==> src/rtl/rf_arb.sv <==
// rtl/rf_arb.sv - two-requester round-robin arbiter in front of a single-port register file
`timescale 1ns/1ps

module rf_arb #(
    parameter int DEPTH      = 4,
    parameter int DATA_WIDTH = 8
) (
    input  logic                            clk_i,
    input  logic                            rst_i,
    input  logic [1:0]                      req_valid_i,
    output logic [1:0]                      req_ready_o,
    input  logic [1:0]                      req_we_i,
    input  logic [2*$clog2(DEPTH)-1:0]      req_addr_i,
    input  logic [2*DATA_WIDTH-1:0]         req_data_i,
    output logic [1:0]                      rsp_valid_o,
    output logic [DATA_WIDTH-1:0]           rsp_data_o,
    output logic                            rsp_err_o,
    output logic                            rf_en_o,
    output logic                            rf_we_o,
    output logic [$clog2(DEPTH)-1:0]        rf_addr_o,
    output logic [DATA_WIDTH-1:0]           rf_data_o,
    input  logic [DATA_WIDTH-1:0]           rf_data_i,
    output logic                            busy_o
);

    localparam int AW = $clog2(DEPTH);
    // One extra bit so DEPTH itself is representable when DEPTH is a power of two.
    localparam logic [AW:0] DEPTH_W = (AW+1)'(DEPTH);

    typedef enum logic [1:0] {IDLE, ACCESS, RESP} state_t;

    state_t                  state_q, state_d;
    logic                    last_q;
    logic                    idx_q;
    logic                    we_q;
    logic                    err_q;
    logic [AW-1:0]           addr_q;
    logic [DATA_WIDTH-1:0]   data_q;
    logic                    win;
    logic                    grant;
    logic                    in_range;

    // Requester 1 wins when alone, or on a tie when requester 0 was granted last.
    assign win      = req_valid_i[1] & (~req_valid_i[0] | ~last_q);
    assign in_range = ({1'b0, addr_q} < DEPTH_W);
    assign busy_o   = (state_q != IDLE);

    always_comb begin
        state_d     = state_q;
        grant       = 1'b0;
        req_ready_o = 2'b00;
        rf_en_o     = 1'b0;
        rf_we_o     = 1'b0;
        rf_addr_o   = '0;
        rf_data_o   = '0;
        rsp_valid_o = 2'b00;
        rsp_data_o  = '0;
        rsp_err_o   = 1'b0;
        case (state_q)
            IDLE: begin
                if ((|req_valid_i) && !rst_i) begin
                    grant            = 1'b1;
                    req_ready_o[win] = 1'b1;
                    state_d          = ACCESS;
                end
            end
            ACCESS: begin
                if (in_range) begin
                    rf_en_o   = 1'b1;
                    rf_we_o   = we_q;
                    rf_addr_o = addr_q;
                    rf_data_o = data_q;
                end
                state_d = RESP;
            end
            RESP: begin
                rsp_valid_o[idx_q] = 1'b1;
                rsp_err_o          = err_q;
                rsp_data_o         = err_q ? '0 : rf_data_i;
                state_d            = IDLE;
            end
            default: state_d = IDLE;
        endcase
    end

    always_ff @(posedge clk_i or posedge rst_i) begin
        if (rst_i) begin
            state_q <= IDLE;
            last_q  <= 1'b1;
            idx_q   <= 1'b0;
            we_q    <= 1'b0;
            err_q   <= 1'b0;
            addr_q  <= '0;
            data_q  <= '0;
        end else begin
            state_q <= state_d;
            if (grant) begin
                last_q <= win;
                idx_q  <= win;
                we_q   <= req_we_i[win];
                addr_q <= win ? req_addr_i[2*AW-1:AW] : req_addr_i[AW-1:0];
                data_q <= win ? req_data_i[2*DATA_WIDTH-1:DATA_WIDTH]
                              : req_data_i[DATA_WIDTH-1:0];
            end
            if (state_q == ACCESS) begin
                err_q <= ~in_range;
            end
        end
    end

endmodule
==> config.mk <==
export PLATFORM = asap7
export DESIGN_NAME = rf_arb
export DESIGN_NICKNAME = d
export VERILOG_FILES = /design/src/rtl/rf_arb.sv
export SDC_FILE = /design/constraint.sdc
export NUM_CORES = 1
export LEC_CHECK = 0
export BUFFER_PORTS_ARGS = -buffer_cell BUFx2_ASAP7_75t_R
export CAP_MARGIN = 0
export CORE_MARGIN = 1
export CORE_UTILIZATION = 41
export CORNER = TC
export DETAILED_ROUTE_END_ITERATION = 10
export PLACE_DENSITY = 0.8
export SYNTH_ARGS = -nofsm -noshare
export SYNTH_HDL_FRONTEND = slang
export SYNTH_SLANG_ARGS = --single-unit
==> constraint.sdc <==
# times in ps, capacitances in fF
create_clock -name clk_i -period 250 [get_ports clk_i]
set_clock_uncertainty 10 [all_clocks]
set_input_delay 50 -clock clk_i [delete_from_list [all_inputs] [get_ports clk_i]]
set_output_delay 50 -clock clk_i [all_outputs]
set_load 5 [all_outputs]
==> run metrics, run 1 <==
Final Max Slew Viols 0; # diodes 0; setup_tns -831.6 ps; worst-case reg-to-reg path depth 6; clock latency at the later pin of the worst-skew pair 43 ps; LEAKAGE 18.12 nW; yosys warns 1; DRT antenna net count 0; fin cells 235; Synth cell types 18; Die Area 61.69 um2; commonest non-fill, non-tap cell in the layout BUFx2; Max clock buf depth 2; Sequential Power Share 36.3%; Layout Nets 228; placed cell count 227; Critical Path Start state_q[1]; CP endpoint req_ready_o[1]; Die X-Extent 7.854 um; mean post-synth cell area 0.1266 um2; area of the multi-input gates 6.736 um2; fmax 3460 MHz; Synth area leaders DFFASRHQNx1, AND3x1, AO221x1; worst hold slack 24.08 ps; Max FO, Critical Path 3; total area of sequential cells 5.686 um2; RR Endpoint addr_q[0]; Slew HR 58.84%; Seq/Total Area, Yosys 40.46%; worst reg2reg setup slack 12 ps; Fillers 184; CP max stage delay 75 ps; Gate power share 48.8%; Post-Syn Area 14.06 um2; Critical Path Start Type register; Ports 60; Pint 0.0001641 W; CTS tree done; Vias 1349; global-route wire length before repair 609 um; core area 32.76 um2; vias in the first global route 1378; final setup margin -39.02 ps; WL per Instance 1.621 um; total CTS buffers 3; clock sink count 15; Clk Tree Root Cell BUFx2; VDD IR max 7068 uV; Die Height 7.854 um; status finished with violations; kind of critical path reg -> out; depth of the CTS H-tree 1; CP delay by family, top simple AND/OR/NAND/NOR gates; DRT Pass-1 Iters 3; grt ovf 0; largest net degree at the start of global routing 16; worst hold path class in -> async; largest area contributor in the netlist DFFASRHQNx1; share of cells above drive strength 1 55.96%; Required @ worst endpoint 190 ps; M2 WL 116 um; CP arrival 229 ps; drt total wl 381 um; routability cong. 0.4702; Pwr Density 12010 nW/um2; CP Buf/Inv Count 2; final setup violation count 24; commonest non-fill, non-tap cells in the layout BUFx2, BUFx3, AND3x1, INVx1; Switching Share 37.21%; Synth top area share 40.46%; synthesized flop and latch total 15; # rows 21; reg2reg start state_q[1]; stages on the worst setup path 5; final-report hold violation count 0; failing checks setup timing; Slew @ Worst Pin 131.7 ps; number of DRC markers in iteration 0 27; vias per std cell 5.740; worst path cell trace NAND2x2 -> OR3x2 -> OR2x6 -> INVx5 -> BUFx6f; IO Port Bufs 58; Residual DRC 0; unrepaired setup endpoints after global routing yes; M3 WL 184 um; CP max stage cell DFFASRHQNx1; clk slew on worst S/H paths 27 ps; GRT Util Overall 7.959%; DP Wirelength 308.4 um; area delta synth->final 54.88%; Clk pwr share 14.9%; Period minus WS final 289.0 ps; M4 Routed Length 50 um; initial core utilization 42.90%; Switch Pwr 0.00009726 W; max-cap viol count 0; Post-Syn Instances 111; CP Capture Type output port; crit share post-route 115.6%
[metrics by stage]
step	instance area (um2)	power, W	worst slack [ps]	util [%]
finish	21.77	0.0002614	-39.02	66.44
global route	21.77	0.0002699	-48.63	66.44
CTS	21.35	0.0002581	-41.38	65.15
detailed placement	20.54	0.0002149	-3.097	62.71
global placement	20.54	0.0002123	0.3603	62.71
floorplan	14.87	0.0001836	-14.96	-
[layout make-up]
type,instances,share of cell area [%]
tie cells,16,3.215
repair buffers,73,27.93
inverters,21,4.823
well taps,42,5.626
clock buffers,4,1.340
multi-input cells,64,30.94
flip-flops and latches,15,26.12
[per-layer routing]
metal | GRT usage [%] | part of all wire (%)
M2 | 15.31 | 30
M3 | 17.13 | 48
M4 | 2.569 | 13
M5 | 3.963 | 7.9
M6 | 0 | 0
M7 | 0 | 0
[worst register-to-register path: stages (launching register included)]
cell	delay, ps
DFFASRHQNx1	75
NAND2x2	14
OR3x2	41
BUFx3	24
BUFx3	21
AO221x1	32
OA21x2	18
[flip-flops by register name, indices dropped and copies added (netlist names)]
name     cells
data_q       8
we_q         1
state_q      2
last_q       1
idx_q        1
addr_q       2
[how the worst min path moves through the flow]
stage                       from  endpoint  slack (ps)  cells past startpoint
after floorplan           last_q    last_q          45                      1
after global placement    last_q    last_q          47                      1
after detailed placement  last_q    last_q          47                      1
after CTS                  rst_i     idx_q          26                      2
after global routing       rst_i     idx_q          26                      2
final                      rst_i     idx_q          24                      2
[timing repair]
item	4_1_cts	5_1_grt
setup buffers	2	1
hold buffers	0	0
setup endpoints to repair	24	24
gates cloned	0	1
pin swaps	6	2
gates resized for setup	19	10
[power groups by stage]
| stage | clock (W) | sequential (W) | combinational [W] |
|---|---|---|---|
| 2_1_floorplan | 0 | 0.0000961 | 0.0000875 |
| 3_3_place_gp | 0 | 0.0000964 | 0.000116 |
| 3_5_place_dp | 0 | 0.0000970 | 0.000118 |
| 4_1_cts | 0.0000394 | 0.0000949 | 0.000124 |
| 5_1_grt | 0.0000413 | 0.0000957 | 0.000133 |
| 6_report | 0.0000388 | 0.0000949 | 0.000128 |
[Yosys cell counts]
| library cell | n |
|---|---|
| BUFx2 | 7 |
| BUFx6f | 2 |
| NOR2x1 | 1 |
| TIELOx1 | 1 |
| DFFASRHQNx1 | 15 |
| INVx2 | 2 |
| AO221x1 | 11 |
| OA21x2 | 11 |
| INVx1 | 19 |
| OR2x2 | 1 |
| OR3x2 | 1 |
| NAND2x2 | 1 |
| AND2x2 | 12 |
| AO21x1 | 1 |
| TIEHIx1 | 1 |
| NAND2x1 | 2 |
| AND3x1 | 21 |
| OAI21x1 | 2 |
[cells by family (layout without fill, tap and decap cells)]
logic type	Yosys count	in the layout	synth area share, %
buf+inv	30	98	12.45
simple gates	39	39	24.79
other cells	2	16	0.6224
flops	15	15	40.46
compound gates	25	25	21.68
Power figures use the tool's default switching activity.
==> inputs of run 2 (changes only) <==
--- a/config.mk
+++ b/config.mk
@@ -11,7 +11,7 @@
 export CORE_UTILIZATION = 41
 export CORNER = TC
 export DETAILED_ROUTE_END_ITERATION = 10
-export PLACE_DENSITY = 0.8
+export PLACE_DENSITY = 0.76
 export SYNTH_ARGS = -nofsm -noshare
 export SYNTH_HDL_FRONTEND = slang
 export SYNTH_SLANG_ARGS = --single-unit
==> run metrics, run 2 (synthesized netlist as in run 1, its figures left out) <==
CP Buf/Inv Count 2 (unchanged); Fillers 179 (was 184); Final Max Slew Viols 0 (unchanged); Slew HR 58.90% (was 58.84%); LEAKAGE 20.53 nW (was 18.12 nW); CP Capture Type output port (unchanged); final core utilization 69.38% (was 66.44%); worst path cell trace NAND2x2 -> OR3x2 -> OR2x6 -> INVx5 -> BUFx6f (unchanged); vias in the first global route 1413 (was 1378); initial core utilization 42.90% (unchanged); M3 WL 191 um (was 184 um); worst hold path class in -> async (unchanged); CP delay by family, top simple AND/OR/NAND/NOR gates (unchanged); routability cong. 0.5063 (was 0.4702); total area of sequential cells 5.686 um2 (unchanged); worst-case reg-to-reg path depth 5 (was 6); Ports 60 (unchanged); crit share post-route 117.1% (was 115.6%); GRT Util Overall 7.754% (was 7.959%); drt total wl 395 um (was 381 um); commonest non-fill, non-tap cells in the layout BUFx2, BUFx3, AND3x1, INVx1 (unchanged); Vias 1412 (was 1349); placed cell count 226 (was 227); CP endpoint req_ready_o[1] (unchanged); Required @ worst endpoint 190 ps (about the same); largest net degree at the start of global routing 16 (unchanged); failing checks setup timing (unchanged); final setup violation count 24 (unchanged); max-cap viol count 0 (unchanged); biggest regs data_q (8), addr_q (2), state_q (2) (unchanged); WL per Instance 1.660 um (was 1.621 um); Max FO, Critical Path 3 (unchanged); Critical Path Start Type register (unchanged); reg2reg start last_q (was state_q[1]); RR Endpoint addr_q[1] (was addr_q[0]); final setup margin -42.64 ps (was -39.02 ps); setup slack at placement -12.63 ps (was -3.097 ps); DRT antenna net count 0 (unchanged); Period minus WS final 292.6 ps (was 289.0 ps); core area 32.76 um2 (unchanged); # rows 21 (unchanged); Die Height 7.854 um (unchanged); Critical Path Start state_q[1] (unchanged); fin cells 238 (was 235); clk slew on worst S/H paths 28 ps (was 27 ps); worst reg2reg setup slack 17 ps (was 12 ps); clock sink count 15 (unchanged); Die Area 61.69 um2 (unchanged); DP Wirelength 293.1 um (was 308.4 um); clock latency at the later pin of the worst-skew pair 43 ps (about the same); global-route wire length before repair 600 um (was 609 um); depth of the CTS H-tree 1 (unchanged); final-report hold violation count 0 (unchanged); area of the multi-input gates 6.736 um2 (unchanged); CP arrival 233 ps (was 229 ps); M4 Routed Length 59 um (was 50 um); fmax 3417 MHz (was 3460 MHz); kind of critical path reg -> out (unchanged); unrepaired setup endpoints after global routing yes (unchanged); IO Port Bufs 58 (unchanged); DRT Pass-1 Iters 4 (was 3); Die X-Extent 7.854 um (unchanged); number of DRC markers in iteration 0 37 (was 27); worst hold slack 24.51 ps (was 24.08 ps); Pwr Density 11970 nW/um2 (was 12010 nW/um2); Layout Nets 231 (was 228); CTS tree done (unchanged); stages on the worst setup path 5 (unchanged); vias per std cell 5.933 (was 5.740); CP max stage cell DFFASRHQNx1 (unchanged); total CTS buffers 3 (unchanged); status finished with violations (unchanged); M2 WL 116 um (unchanged); setup_tns -926.3 ps (was -831.6 ps); Slew @ Worst Pin 131.5 ps (was 131.7 ps); share of cells above drive strength 1 57.14% (was 55.96%); max FFs per register 8 (unchanged); grt ovf 0 (unchanged); Clk Tree Root Cell BUFx2 (unchanged); Max clock buf depth 2 (unchanged); Largest Register data_q (unchanged); CP max stage delay 75 ps (about the same); # diodes 0 (unchanged); area delta synth->final 61.72% (was 54.88%); commonest non-fill, non-tap cell in the layout BUFx2 (unchanged); Residual DRC 0 (unchanged); VDD IR max 8633 uV (was 7068 uV)
## run 2: routing by layer
metal	share of wire, %	track usage (%)	vias up
M7	0	0	-
M6	0	0	0
M5	7.1	3.602	0
M4	15	2.847	37
M3	48	16.76	127
M2	29	14.75	725
M1	-	-	523
## run 2: through the flow
step	instance area, um2	power, W
floorplan	14.87	0.0001836
global placement	20.46	0.0002120
detailed placement	20.46	0.0002141
CTS	22.31	0.0002672
global route	22.73	0.0002783
finish	22.73	0.0002720
## run 2: worst min-delay path by stage
stage          cells after the start      to
2_1_floorplan                      1  last_q
3_3_place_gp                       1  last_q
3_5_place_dp                       1  last_q
4_1_cts                            2   idx_q
5_1_grt                            2   idx_q
6_report                           2   idx_q
## run 2: area by class of cell
type,instances,area share [%]
clock buffer,4,1.283
inverter,21,4.939
multi-input combinational,64,29.63
sequential,15,25.02
tap,42,5.388
tie,16,3.079
timing repair buffer,75,30.28
timing repair inverter,1,0.3849
## run 2: power breakdown
part           internal, W  total [W]  switching [W]
Sequential       0.0000871  0.0000947     0.00000759
Clock            0.0000163  0.0000393      0.0000229
Combinational    0.0000680   0.000138      0.0000701
## run 2: worst register-to-register path, stage delays in order, from the launching register on
cell and delay, ps:
DFFASRHQNx1 68, INVx1 20, AO21x1 34, BUFx3 30, AO221x1 30, OA21x2 23
## run 2: repair_timing
action,in CTS,in global routing
endpoints found under the setup margin,24,24
cloned,2,1
hold buffers,0,0
setup buffers,3,2
gates resized for setup,42,8
pin swaps,2,2
endpoints found under the hold margin,0,0
==> inputs of run 3 (changes only) <==
--- a/config.mk
+++ b/config.mk
@@ -11,7 +11,7 @@
 export CORE_UTILIZATION = 41
 export CORNER = TC
 export DETAILED_ROUTE_END_ITERATION = 10
-export PLACE_DENSITY = 0.76
+export PLACE_DENSITY = 0.82
 export SYNTH_ARGS = -nofsm -noshare
 export SYNTH_HDL_FRONTEND = slang
 export SYNTH_SLANG_ARGS = --single-unit
==> run metrics, run 3 (synthesized netlist as in run 1, its figures left out) <==
status finished with violations (unchanged); failing checks setup timing (unchanged); area delta synth->final 57.68% (was 61.72%); vias per std cell 5.684 (was 5.933); Residual DRC 0 (unchanged); CP delay by family, top simple AND/OR/NAND/NOR gates (unchanged); Switch Pwr 0.00009745 W (was 0.0001007 W); number of DRC markers in iteration 0 26 (was 37); kind of critical path reg -> out (unchanged); Max FO, Critical Path 3 (unchanged); biggest regs data_q (8), addr_q (2), state_q (2) (unchanged); Fillers 151 (was 179); core area 32.76 um2 (unchanged); LEAKAGE 19.19 nW (was 20.53 nW); # diodes 0 (unchanged); Vias 1347 (was 1412); depth of the CTS H-tree 1 (unchanged); Largest Register data_q (unchanged); Die Area 61.69 um2 (unchanged); Die X-Extent 7.854 um (unchanged); DP Wirelength 295.6 um (was 293.1 um); Clk Tree Root Cell BUFx2 (unchanged); Final Max Slew Viols 0 (unchanged); commonest non-fill, non-tap cells in the layout BUFx2, BUFx3, AND3x1, INVx1 (unchanged); CP max stage cell DFFASRHQNx1 (unchanged); final-report hold violation count 0 (unchanged); M2 WL 109 um (was 116 um); fin cells 237 (was 238); routability cong. 0.4955 (was 0.5063); commonest non-fill, non-tap cell in the layout BUFx2 (unchanged); share of cells above drive strength 1 56.41% (was 57.14%); WL per Instance 1.591 um (was 1.660 um); final setup violation count 24 (unchanged); Slew HR 58.91% (was 58.90%); Clk pwr share 14.5% (was 14.4%); Die Height 7.854 um (unchanged); CP Buf/Inv Count 2 (unchanged); fmax 3469 MHz (was 3417 MHz); clock latency at the later pin of the worst-skew pair 43 ps (about the same); Ports 60 (unchanged); CTS tree done (unchanged); largest net degree at the start of global routing 16 (unchanged); max-cap viol count 0 (unchanged); post-route design area 22.16 um2 (was 22.73 um2); Hold Buf Count CTS 0 (unchanged); global-route wire length before repair 596 um (was 600 um); vias in the first global route 1377 (was 1413); clk slew on worst S/H paths 27 ps (was 28 ps); Slew @ Worst Pin 131.5 ps (about the same); CP Capture Type output port (unchanged); initial core utilization 42.90% (unchanged); Layout Nets 230 (was 231); grt ovf 0 (unchanged); DRT Pass-1 Iters 2 (was 4); Pwr Density 11950 nW/um2 (was 11970 nW/um2); Switching Share 36.81% (was 37.00%); CP max stage delay 75 ps (about the same); total CTS buffers 3 (unchanged); clock sink count 15 (unchanged); max FFs per register 8 (unchanged); CP arrival 228 ps (was 233 ps); Gate power share 49.7% (was 50.8%); Post-DP Area 20.46 um2 (unchanged); drt total wl 377 um (was 395 um); Max clock buf depth 2 (unchanged); final setup margin -38.27 ps (was -42.64 ps); DRT antenna net count 0 (unchanged); M3 WL 180 um (was 191 um); Final Total Pwr 0.0002647 W (was 0.0002720 W); worst hold path class in -> async (unchanged); Period minus WS final 288.3 ps (was 292.6 ps); GRT Util Overall 7.765% (was 7.754%); placed cell count 226 (unchanged); VDD IR max 7790 uV (was 8633 uV); Pint 0.0001673 W (was 0.0001714 W); Required @ worst endpoint 190 ps (about the same); IO Port Bufs 58 (unchanged); unrepaired setup endpoints after global routing yes (unchanged); M4 Routed Length 53 um (was 59 um); Critical Path Start Type register (unchanged); # rows 21 (unchanged); Sequential Power Share 35.7% (was 34.8%); crit share post-route 115.3% (was 117.1%); worst path cell trace NAND2x2 -> OR3x2 -> OR2x6 -> INVx5 -> BUFx6f (unchanged)
==> run 3: changes by cell type in the layout (fill, tap and decap cells not counted), sizes merged <==
cell | before | now
INV | 22 | 21
==> run 3: worst register-to-register path, stage by stage, from the launching register on <==
cell,delay [ps]
DFFASRHQNx1,75
NAND2x2,14
OR3x2,41
BUFx3,23
BUFx3,21
AO221x1,32
OA21x2,18
==> run 3: worst paths after layout <==
| check | from | slack, ps | endpoint | cells past startpoint |
|---|---|---|---|---|
| worst max-delay path | state_q[1] | -38 | req_ready_o[1] | 5 |
| worst min-delay path | rst_i | 26 | state_q[1] | 2 |
| worst max register to register | state_q[1] | 12 | data_q[3] | 6 |
| worst min register to register | last_q | 49 | last_q | 1 |
| max in group asynchronous | rst_i | 144 | last_q | 2 |
| min in group clk_i | req_data_i[7] | 32 | data_q[7] | 3 |
==> run 3: power groups by stage <==
stage	clock network [W]	logic [W]	registers (W)
6_report	0.0000384	0.000132	0.0000946
5_1_grt	0.0000408	0.000137	0.0000953
4_1_cts	0.0000387	0.000131	0.0000946
3_5_place_dp	0	0.000117	0.0000967
3_3_place_gp	0	0.000116	0.0000963
2_1_floorplan	0	0.0000875	0.0000961
==> run 3: final cells by class <==
| class | count | area [um2] | share of cell area, % |
|---|---|---|---|
| multi-input combinational | 64 | 6.736 | 30.39 |
| timing repair buffer | 75 | 6.444 | 29.08 |
| sequential | 15 | 5.686 | 25.66 |
| tap | 42 | 1.225 | 5.526 |
| inverter | 21 | 1.079 | 4.868 |
| tie | 16 | 0.6998 | 3.158 |
| clock buffer | 4 | 0.2916 | 1.316 |
==> run 3: per-stage QoR <==
| step | setup TNS [ps] | hold WS, ps | util [%] | setup slack [ps] |
|---|---|---|---|---|
| 3_5_place_dp | -96.32 | 49.42 | 62.44 | -11.23 |
| 4_1_cts | -693.7 | 24.58 | 67.38 | -40.67 |
| 6_report | -718.0 | 25.68 | 67.65 | -38.27 |
| 5_1_grt | -890.2 | 25.77 | 67.65 | -45.20 |
| 2_1_floorplan | -26.84 | 44.80 | - | -14.96 |
| 3_3_place_gp | -48.67 | 46.91 | 62.44 | -5.540 |
==> run 3: what timing repair did <==
item / 4_1_cts / 5_1_grt
pin swaps: 4 / 6
setup buffers: 5 / 1
endpoints found under the hold margin: 0 / 0
setup endpoints to repair: 24 / 24
gates resized for setup: 42 / 0
gates cloned: 1 / 0
==> run 3: layer usage <==
layer | track usage [%] | share of wire, % | up-vias
M1 | - | - | 521
M2 | 15.05 | 29 | 667
M3 | 16.28 | 48 | 120
M4 | 2.847 | 14 | 39
M5 | 3.963 | 9.0 | 0
M6 | 0 | 0 | 0
M7 | 0 | 0 | -
